`config.mk`:
```
export PLATFORM = ihp-sg13g2
export DESIGN_NAME = mem_arb
export DESIGN_NICKNAME = d
export VERILOG_FILES = /design/src/rtl/mem_arb.sv
export SDC_FILE = /design/constraint.sdc
export NUM_CORES = 1
export LEC_CHECK = 0
export BUFFER_PORTS_ARGS = -buffer_cell sg13g2_buf_1
export CORE_UTILIZATION = 37
export CTS_CLUSTER_DIAMETER = 50
export DETAILED_ROUTE_END_ITERATION = 8
export PLACE_DENSITY = 0.88
export SLEW_MARGIN = 30
export SYNTH_ARGS = -nofsm -noshare
export SYNTH_HDL_FRONTEND = slang
export SYNTH_SLANG_ARGS = --single-unit
```
`constraint.sdc`:
```
create_clock -name clk -period 1.45 [get_ports clk]
set_input_delay 0.0725 -clock clk [delete_from_list [all_inputs] [get_ports clk]]
set_output_delay 0.0725 -clock clk [all_outputs]
set_load 0.02 [all_outputs]
```
`src/rtl/mem_arb.sv`:
```
// Arbitrates fetch and load/store ports onto one single-port synchronous RAM with 1-cycle read latency.
// Optional macro MEM_ARB_RR_EN: round-robin on contested cycles; undefined gives fixed data-over-fetch priority.
module mem_arb #(
    parameter int ADDR_W = 32,
    parameter int DATA_W = 32
) (
    input  logic              clk,
    input  logic              rst,
    input  logic              if_req,
    input  logic [ADDR_W-1:0] if_addr,
    output logic              if_gnt,
    output logic              if_rvalid,
    output logic [DATA_W-1:0] if_rdata,
    input  logic              d_req,
    input  logic              d_we,
    input  logic [1:0]        d_size,
    input  logic [ADDR_W-1:0] d_addr,
    input  logic [DATA_W-1:0] d_wdata,
    output logic              d_gnt,
    output logic              d_rvalid,
    output logic [DATA_W-1:0] d_rdata,
    output logic              d_err,
    output logic              ram_en,
    output logic [3:0]        ram_we,
    output logic [ADDR_W-1:0] ram_addr,
    output logic [DATA_W-1:0] ram_wdata,
    input  logic [DATA_W-1:0] ram_rdata,
    output logic              stall
);

    typedef enum logic [1:0] {IDLE, RESP_IF, RESP_D, RESP_DERR} resp_e;

    localparam logic [ADDR_W-1:0] WORD_MASK = {{(ADDR_W-2){1'b1}}, 2'b00};

    resp_e      resp_q, resp_d;
    logic       d_load_q, d_load_d;
    logic       fetch_wins;
    logic       misaligned;
    logic       d_access;
    logic       d_store;
    logic [3:0] lane_base;

`ifdef MEM_ARB_RR_EN
    // rr_fetch_q = 1 means fetch wins the next contested cycle; only contested cycles move it.
    logic rr_fetch_q;

    assign fetch_wins = ~d_req | rr_fetch_q;

    always_ff @(posedge clk or negedge rst) begin
        if (!rst) begin
            rr_fetch_q <= 1'b1;
        end else if (if_req && d_req) begin
            rr_fetch_q <= ~rr_fetch_q;
        end
    end
`else
    assign fetch_wins = ~d_req;
`endif

    assign if_gnt = rst & if_req & fetch_wins;
    assign d_gnt  = rst & d_req & ~if_gnt;
    assign stall  = rst & d_req & ~d_gnt;

    always_comb begin
        misaligned = 1'b0;
        lane_base  = 4'b1111;
        case (d_size)
            2'b00: begin
                misaligned = 1'b0;
                lane_base  = 4'b0001;
            end
            2'b01: begin
                misaligned = d_addr[0];
                lane_base  = 4'b0011;
            end
            2'b10: begin
                misaligned = (d_addr[1:0] != 2'b00);
                lane_base  = 4'b1111;
            end
            default: begin
                misaligned = 1'b1;
                lane_base  = 4'b0000;
            end
        endcase
    end

    // Misaligned data accesses still take the grant but never reach the RAM.
    assign d_access = d_gnt & ~misaligned;
    assign d_store  = d_access & d_we;
    assign ram_en   = if_gnt | d_access;
    assign ram_we   = d_store ? (lane_base << d_addr[1:0]) : 4'b0000;

    always_comb begin
        ram_addr = '0;
        if (if_gnt) begin
            ram_addr = if_addr & WORD_MASK;
        end else if (d_access) begin
            ram_addr = d_addr & WORD_MASK;
        end
    end

    genvar gi;
    generate
        for (gi = 0; gi < 4; gi++) begin : g_lane
            logic [7:0] lane_data;
            always_comb begin
                case (d_size)
                    2'b00:   lane_data = d_wdata[7:0];
                    2'b01:   lane_data = d_wdata[8*(gi%2) +: 8];
                    default: lane_data = d_wdata[8*gi +: 8];
                endcase
            end
            assign ram_wdata[8*gi +: 8] = d_store ? lane_data : 8'h00;
        end
    endgenerate

    always_comb begin
        resp_d   = IDLE;
        d_load_d = d_gnt & ~d_we;
        if (if_gnt) begin
            resp_d = RESP_IF;
        end else if (d_gnt && misaligned) begin
            resp_d = RESP_DERR;
        end else if (d_gnt) begin
            resp_d = RESP_D;
        end
    end

    always_ff @(posedge clk or negedge rst) begin
        if (!rst) begin
            resp_q   <= IDLE;
            d_load_q <= 1'b0;
        end else begin
            resp_q   <= resp_d;
            d_load_q <= d_load_d;
        end
    end

    assign if_rvalid = (resp_q == RESP_IF);
    assign if_rdata  = if_rvalid ? ram_rdata : '0;
    assign d_rvalid  = (resp_q == RESP_D) || (resp_q == RESP_DERR);
    assign d_err     = (resp_q == RESP_DERR);
    assign d_rdata   = ((resp_q == RESP_D) && d_load_q) ? ram_rdata : '0;

endmodule

```
---- Word level (Yosys, flattened, before mapping) ----
Cells that the tools add are included.
storage, ports and cells
  logic and storage cells ................. 45
  register bits after elaboration ......... 3
  output and inout port bits .............. 139
  input bits .............................. 135
cells by class
  bitwise operators ....................... 14
  shift-type cells ........................ 1
  eq/ne operators ......................... 5
  muxes and demuxes ....................... 17
  reductions and logical operators ........ 6
operators by type and width
  cell                  number
  $mux W32              4
  $mux W8               6
  $pmux W8 S2           1
  $pmux W4 S3           1
  $and A1 B1 Y1         8
  $eq A2 B2 Y1 const B  3
  $mux W2               3
  $not A1 Y1            5
  $eq A2 B1 Y1 const B  2
  $mux W4               1
  $shl A4 B2 Y4         1
  $pmux W1 S3           1
  $logic_and A1 B1 Y1   2
  $logic_not A2 Y1      1
  $reduce_bool A2 Y1    1
  $reduce_or A2 Y1      1
  $logic_or A1 B1 Y1    1
  $or A1 B1 Y1          1

---- Longest topological paths before layout ----
Gate-level depths: netlist of the first run.
  depth after elaboration ................. 7
  gate-level depth with buffers ........... 6
  depth with buffers taken out ............ 4

---- Least setup slack after synthesis of the first run ----
OpenSTA, ideal clock, no wires.
  kind .................................... input to output
  start ................................... in d_size[0]
  end ..................................... out ram_wdata[24]
  required time ........................... 1.378 ns
  path buffers ............................ 2
  arrival time ............................ 0.810 ns
  stages .................................. 5
  path slack .............................. 0.568 ns
  cells stage by stage .................... buf_8 > or3_2 > a21o_1 > buf_4 > nor3_1
on the way
  longest elaborated chain between the ends .. 6
  elaborated cells between the ends (all ways) .. 9
  classes of those cells .................. eq/ne (2); mux (3); bitwise (3); reduce/logical (1)
ends and longest elaborated chain
  item                                  RTL line  text
  start, declared                       16        input logic [1:0] d_size,
  $eq A2 B2 Y1 (tied with other cells)  67        case (d_size)
  $pmux W1 S3                           67
  $not A1 Y1                            88        assign d_access = d_gnt & ~misaligned;
  $and A1 B1 Y1                         88
  $and A1 B1 Y1                         89        assign d_store = d_access & d_we;
  $mux W8 *                             113       assign ram_wdata[8*gi +: 8] = d_store ? lane_data : 8'h00;
  end, declared                         26        output logic [DATA_W-1:0] ram_wdata,
Every way passes the cells marked *; elsewhere a longest branch is shown, timed or not.

---- Worst setup path after layout of the first run ----
  start ................................... reg resp_q[0]
  end ..................................... out if_rdata[15]
on the way
  longest elaborated chain between the ends .. 2
ends and longest elaborated chain
  item                    RTL line  text
  start, declared         35        resp_e resp_q, resp_d;
  start signal, assigned  134       resp_q <= resp_d;
  $eq A2 B1 Y1            139       assign if_rvalid = (resp_q == RESP_IF);
  $mux W32                140       assign if_rdata = if_rvalid ? ram_rdata : '0;
  end, declared           13        output logic [DATA_W-1:0] if_rdata,
No other way between the ends.

==> results.py, run 1 <==
metrics = {
    "floorplanning": {
        "core_sq_um": 7760,
        "ios": 274,
        "start_util": 0.385,
        "fp.dieH_um": 125,
        "dieArea_sq_um": 15600,
        "tap_cells": 0,
        "die_w_um": 125,
        "rows": 23,
    },
    "sta": {
        "worst_slew_pin_slew_ps": 295,
        "fmax_mhz": 848,
        "fin_crit_ps": 1180,
        "hold_viol_final": 0,
        "fin_crit_sh": 0.813,
        "slew-limit-headroom": 0.882,
        "drv_slew": 0,
        "rsz0062_at_grt": "false",
        "drv_fanout": 0,
        "hold_ws_ps": 64.1,
        "setup_viol": 0,
        "tns_ps": 0,
    },
    "power_and_ir_drop": {
        "p_clk_frac": 0.162,
        "p_sw_frac": 0.421,
        "leakagePower_uw": 0.201,
        "p_int_uw": 365,
        "p_sw_uw": 265,
        "vdd_drop_max_v": 0.00146,
        "p_per_area_nw_per_um2": 129,
        "seq_power_share": 0.187,
        "combPwrFrac": 0.650,
        "finalPower_uw": 630,
    },
    "detailed_routing": {
        "dr.pass1.iters": 4,
        "drtIter0Drc": 170,
        "wl_per_cell_um": 24.0,
        "ant_nets": 0,
        "drc": 0,
        "vias_per_cell": 4.84,
        "via_count": 2827,
        "finalWirelength_um": 14000,
    },
    "worst_setup_path": {
        "cp.arrival_ps": 1110,
        "crit_fanout": 8,
        "crit_path_end_kind": "primary output",
        "cpLargestDelayFamily": "buffers and inverters",
        "crit_slowest_cell": "dfrbpq_1",
        "crit_top_cell": "buf_1",
        "path_cells": "inv_1 -> nor2_1 -> buf_1 -> buf_1 -> and2_1 -> buf_1",
        "cp.required_ps": 1380,
        "path_buf_inv": 4,
        "crit_path_start_kind": "flop",
        "critical_path.max_stage_delay_ps": 180,
        "critical_path_class": "flop to primary output",
    },
    "grt": {
        "grt_pass1_wl_um": 20200,
        "antenna_found_initial": 0,
        "use_metal4": 0,
        "metal2_usage": 0.317,
        "grt_pass1_vias": 2662,
        "gr-usage-metal3": 0.173,
        "gr-total-overflow": 0,
        "grt_max_degree": 9,
        "grt_most_used_layer": "Metal2",
        "grtUsageTotal": 0.118,
    },
    "placed_design": {
        "port_buffers": 268,
        "routabilityCongestion": 0.611,
        "placed_area_sq_um": 4840,
        "dp_hpwl_um": 13000,
    },
    "cells_and_area": {
        "areaGrowthSynthToFinish_pct": 63.8,
        "antennaDiodeCount": 0,
        "multi_input_area_sq_um": 2320,
        "seq_area_sq_um": 147,
        "final_nets": 720,
        "layout-drive-gt1-share": 0.0188,
        "final_area_sq_um": 4890,
        "utilization": 0.630,
        "fillCellCount": 457,
    },
    "cts": {
        "cts.htree.levels": 1,
        "ctsResizeCount": 0,
        "cts.sinks": 3,
        "cts-root-buf": "buf_4",
        "cts_tree": "built",
        "cts-buffers-inserted": 3,
        "cts_setup_buffers": 0,
        "postCtsHoldBufs": 0,
        "ctsLongestPathBuffers": 2,
        "cts.reportedPaths.clkPinSlew_ps": 30,
    },
    "logic_synthesis": {
        "synth_top_area_frac": 0.225,
        "synth-seq-cells": 3,
        "yosys.area.top_type": "and2_1",
        "syn_inst": 306,
        "avgSynthCellArea_sq_um": 9.75,
        "yosysSeqAreaShare": 0.0492,
        "netlist_area_sq_um": 2980,
        "synthFlopType": "dfrbpq_1",
        "yosysUniqueCellTypes": 26,
        "yosysWarnings": 1,
        "synth_area_leaders": "and2_1 (22%), a21o_1 (14%), nor2_1 (12%)",
    },
    "min_path": {
        "min_path_type": "input pin to flop",
    },
    "outcome": {
        "status": "completed",
    },
    "job": {
        "cap_violations": 0,
    },
}
[sequential cells by signal, summed over array words and instances (netlist names)]
register,cells
d_load_q,1
resp_q,2
[worst paths after layout]
| path | start | depth (start not counted) | slack, ps | to |
|---|---|---|---|---|
| max in group asynchronous | rst | 1 | 1250 | d_load_q |
| max | resp_q[0] | 6 | 270 | if_rdata[15] |
| min in group asynchronous | rst | 1 | 180 | resp_q[1] |
| min | d_we | 2 | 60 | d_load_q |
[power by group through the flow]
stage,Sequential (uW),Clock [uW],Combinational [uW]
after CTS,118,104,409
after floorplan,120,0,235
final,118,102,410
after detailed placement,119,0,408
after global routing,118,112,450
after global placement,119,0,395
[layout make-up]
type / instances / area share
flip-flops and latches: 3 / 0.0301
clock buffers: 3 / 0.00891
multi-input cells: 242 / 0.475
repair buffers: 299 / 0.444
inverters: 33 / 0.0367
clock inverters: 1 / 0.00111
tie cells: 3 / 0.00445
[cell families (layout without fill, tap and decap cells)]
| logic type | count (synthesis) | after routing | synth area share |
|---|---|---|---|
| XOR/XNOR | 1 | 1 | 0.00486 |
| buffers and inverters | 60 | 336 | 0.171 |
| multiplexers | 8 | 8 | 0.0486 |
| AND/OR/NAND/NOR | 179 | 179 | 0.517 |
| AO/OA/AOI/OAI | 54 | 54 | 0.207 |
| other | 1 | 3 | 0.00243 |
| flip-flops | 3 | 3 | 0.0492 |
[metal layers]
layer,part of all wire,wire (um)
Metal5,0,0
Metal4,0.033,467
Metal3,0.44,6120
Metal2,0.53,7420
[cell usage in the layout, fill, tap and decap left out]
master,count
nand2_1,18
nand3_1,2
buf_1,298
nor2_1,51
a21oi_1,17
xor2_1,1
and2_1,74
buf_4,3
a21oi_2,2
tielo,3
dfrbpq_1,3
a21o_1,32
buf_2,1
o21ai_1,2
mux2_1,8
nor2b_1,17
or2_1,2
or3_2,1
nor4_1,1
inv_1,34
nor3_2,4
and3_1,1
nand3b_1,1
nor3_1,7
a22oi_1,1
[Yosys cell counts, types with 2 or more instances]
cell type,number
a21oi_1,17
buf_4,2
nor2b_1,17
nand3_1,2
and2_1,74
inv_1,33
or2_1,2
a21oi_2,2
buf_8,5
buf_1,19
nor3_1,7
a21o_1,32
dfrbpq_1,3
nand2_1,18
o21ai_1,2
mux2_1,8
nor2_1,51
nor3_2,4
[per-stage QoR]
stage | setup slack, ps | std cells
after global routing | 193 | 584
after global placement | 328 | 580
final | 270 | 584
after detailed placement | 302 | 580
after CTS | 279 | 584
after floorplan | 568 | 308
(Power assumes the default switching activity.)
==> inputs of run 2 (changes only) <==
--- a/config.mk
+++ b/config.mk
@@ -5,11 +5,12 @@
 export SDC_FILE = /design/constraint.sdc
 export NUM_CORES = 1
 export LEC_CHECK = 0
+export ABC_AREA = 1
 export BUFFER_PORTS_ARGS = -buffer_cell sg13g2_buf_1
-export CORE_UTILIZATION = 37
+export CORE_UTILIZATION = 29
 export CTS_CLUSTER_DIAMETER = 50
 export DETAILED_ROUTE_END_ITERATION = 8
-export PLACE_DENSITY = 0.88
+export PLACE_DENSITY = 0.77
 export SLEW_MARGIN = 30
 export SYNTH_ARGS = -nofsm -noshare
 export SYNTH_HDL_FRONTEND = slang
==> constraint.sdc (replaced) <==
create_clock -name clk -period 1.05 [get_ports clk]
set_input_delay 0.0525 -clock clk [delete_from_list [all_inputs] [get_ports clk]]
set_output_delay 0.0525 -clock clk [all_outputs]
set_load 0.02 [all_outputs]
==> run 2 against run 1 <==
  * Global-route usage shrank 1.9 points
  * Largest cell class is now non-clock buffers
  * Via count grew 2.8%
  * Synthesized area shrank 10%
==> results.py, run 2 <==
metrics = {
    "grt": {
        "antenna_found_initial": 0,
        "grt_pass1_wl_um": 19200,
        "grt_max_degree": 9,
        "grtUsageTotal": 0.0987,
        "gr-total-overflow": 0,
        "grt_pass1_vias": 2730,
    },
    "cts": {
        "cts.reportedPaths.clkPinSlew_ps": 30,
        "cts-buffers-inserted": 3,
        "cts.htree.levels": 1,
        "cts-root-buf": "buf_4",
        "cts.sinks": 3,
        "ctsLongestPathBuffers": 2,
        "postCtsHoldBufs": 0,
        "cts_tree": "built",
        "cts_setup_buffers": 0,
    },
    "sta": {
        "fin_ws_ps": 71.6,
        "fin_crit_sh": 0.932,
        "setup_viol": 0,
        "worst_slew_pin_slew_ps": 158,
        "hold_viol_final": 0,
        "rsz0062_at_grt": "true",
        "drv_fanout": 0,
        "drv_slew": 0,
        "hold_ws_ps": 36.7,
        "fmax_mhz": 1020,
        "fin_crit_ps": 978,
        "slew-limit-headroom": 0.937,
    },
    "cells_and_area": {
        "final_cell_mix": "buf_1 (280), nor2_1 (107), inv_1 (88), nand2_1 (34), o21ai_1 (33)",
        "final_nets": 763,
        "largest_reg_flops": 2,
        "layout_commonest_cell": "buf_1",
        "regMostFlops": "resp_q",
        "antennaDiodeCount": 0,
        "utilization": 0.534,
        "layout-drive-gt1-share": 0.0702,
        "areaGrowthSynthToFinish_pct": 79.9,
        "largestRegisters": "resp_q (2), d_load_q (1)",
        "fillCellCount": 595,
    },
    "worst_setup_path": {
        "cp.arrival_ps": 930,
        "crit_path_end_kind": "primary output",
        "crit_slowest_cell": "dfrbpq_1",
        "path_cells": "inv_1 -> nor2_1 -> inv_1 -> buf_1 -> nor2_1 -> buf_1",
        "critical_path_class": "flop to primary output",
        "crit_path_start_kind": "flop",
        "cp.required_ps": 1000,
        "critical_path.max_stage_delay_ps": 180,
        "crit_fanout": 7,
    },
    "floorplanning": {
        "fp.dieH_um": 131,
        "dieArea_sq_um": 17200,
        "die_w_um": 131,
        "ios": 274,
        "core_sq_um": 9030,
        "tap_cells": 0,
        "rows": 25,
        "start_util": 0.297,
    },
    "logic_synthesis": {
        "yosys.area.top_type": "nor2_1",
        "syn_inst": 338,
        "synth-seq-cells": 3,
        "yosysMostFrequentCell": "nor2_1",
        "yosysSeqAreaShare": 0.0548,
        "synth_common_cells": "nor2_1 (107), inv_1 (87), nand2_1 (36)",
        "synth_top_area_frac": 0.290,
        "netlist_area_sq_um": 2680,
        "synthFlopType": "dfrbpq_1",
        "yosysWarnings": 1,
        "yosysUniqueCellTypes": 20,
        "synth_area_leaders": "nor2_1 (29%), inv_1 (18%), o21ai_1 (11%)",
        "avgSynthCellArea_sq_um": 7.93,
    },
    "detailed_routing": {
        "ant_nets": 0,
        "drc": 0,
        "via_count": 2906,
        "vias_per_cell": 4.63,
        "drtIter0Drc": 203,
        "wl_per_cell_um": 21.4,
        "dr.pass1.iters": 4,
        "finalWirelength_um": 13400,
    },
    "job": {
        "cap_violations": 0,
    },
    "power_and_ir_drop": {
        "vdd_drop_max_v": 0.00384,
        "leakagePower_uw": 0.277,
        "p_per_area_nw_per_um2": 177,
        "finalPower_uw": 852,
    },
    "min_path": {
        "min_to": "d_load_q",
        "min_from": "d_we",
        "min_path_type": "input pin to flop",
        "whs_path_depth": 2,
    },
    "placed_design": {
        "routabilityCongestion": 0.617,
        "dp_hpwl_um": 12200,
        "place_ws_ps": 1.20,
        "port_buffers": 268,
    },
    "outcome": {
        "status": "completed",
    },
}
## run 2: layer usage
layer   routed length (um)  GRT usage  up-vias
Metal1                   -          -     1568
Metal3                6130      0.156       94
Metal4                 348          0        0
Metal5                   0          0        -
Metal2                6940      0.251     1244
## run 2: how the worst max path moves through the flow
stage | from | endpoint | slack [ps] | depth (start not counted)
2_1_floorplan | resp_q[1] | if_rdata[0] | 150 | 4
3_3_place_gp | d_size[1] | ram_addr[26] | 50 | 9
3_5_place_dp | d_size[1] | ram_addr[28] | 1 | 9
4_1_cts | d_size[1] | ram_addr[15] | 2 | 9
5_1_grt | d_size[1] | ram_addr[29] | -20 | 9
6_report | resp_q[0] | if_rdata[29] | 70 | 6
## run 2: kinds of logic after synthesis
logic type / count (synthesis) / share of synthesized area
AO/OA/AOI/OAI: 67 / 0.244
buffers and inverters: 113 / 0.271
flip-flops: 3 / 0.0548
other: 1 / 0.00271
AND/OR/NAND/NOR: 154 / 0.428
## run 2: per-stage QoR
stage / cell area (sq um) / TNS, ps / std cells
floorplan: 2700 / 0 / 340
global placement: 4700 / 0 / 623
detailed placement: 4700 / 0 / 623
CTS: 4750 / 0 / 627
global route: 4820 / -39.7 / 627
finish: 4820 / 0 / 627
## run 2: final cells by class
type,instances,area (sq um),area share
clock inverters,1,5.44,0.00113
repair buffers,308,2300,0.477
flip-flops and latches,3,147,0.0305
inverters,88,481,0.0997
clock buffers,3,43.5,0.00903
multi-input cells,221,1820,0.378
tie cells,3,21.8,0.00451
## run 2: worst max-delay path: cells and delay by family, from the launching register on
| kind | cells | cell delay (ps) |
|---|---|---|
| flip-flops | 1 | 180 |
| buffers and inverters | 4 | 420 |
| AND/OR/NAND/NOR | 2 | 160 |
## run 2: what timing repair did
item	in CTS	in global routing
gates resized for setup	2	27
hold endpoints to repair	0	0
cloned	0	0
endpoints found under the setup margin	2	91
pin swaps	0	2
## run 2: power by group
part | internal, uW | switching [uW] | total (uW)
logic | 199 | 341 | 540
registers | 161 | 2.05 | 164
clock network | 106 | 41.8 | 149
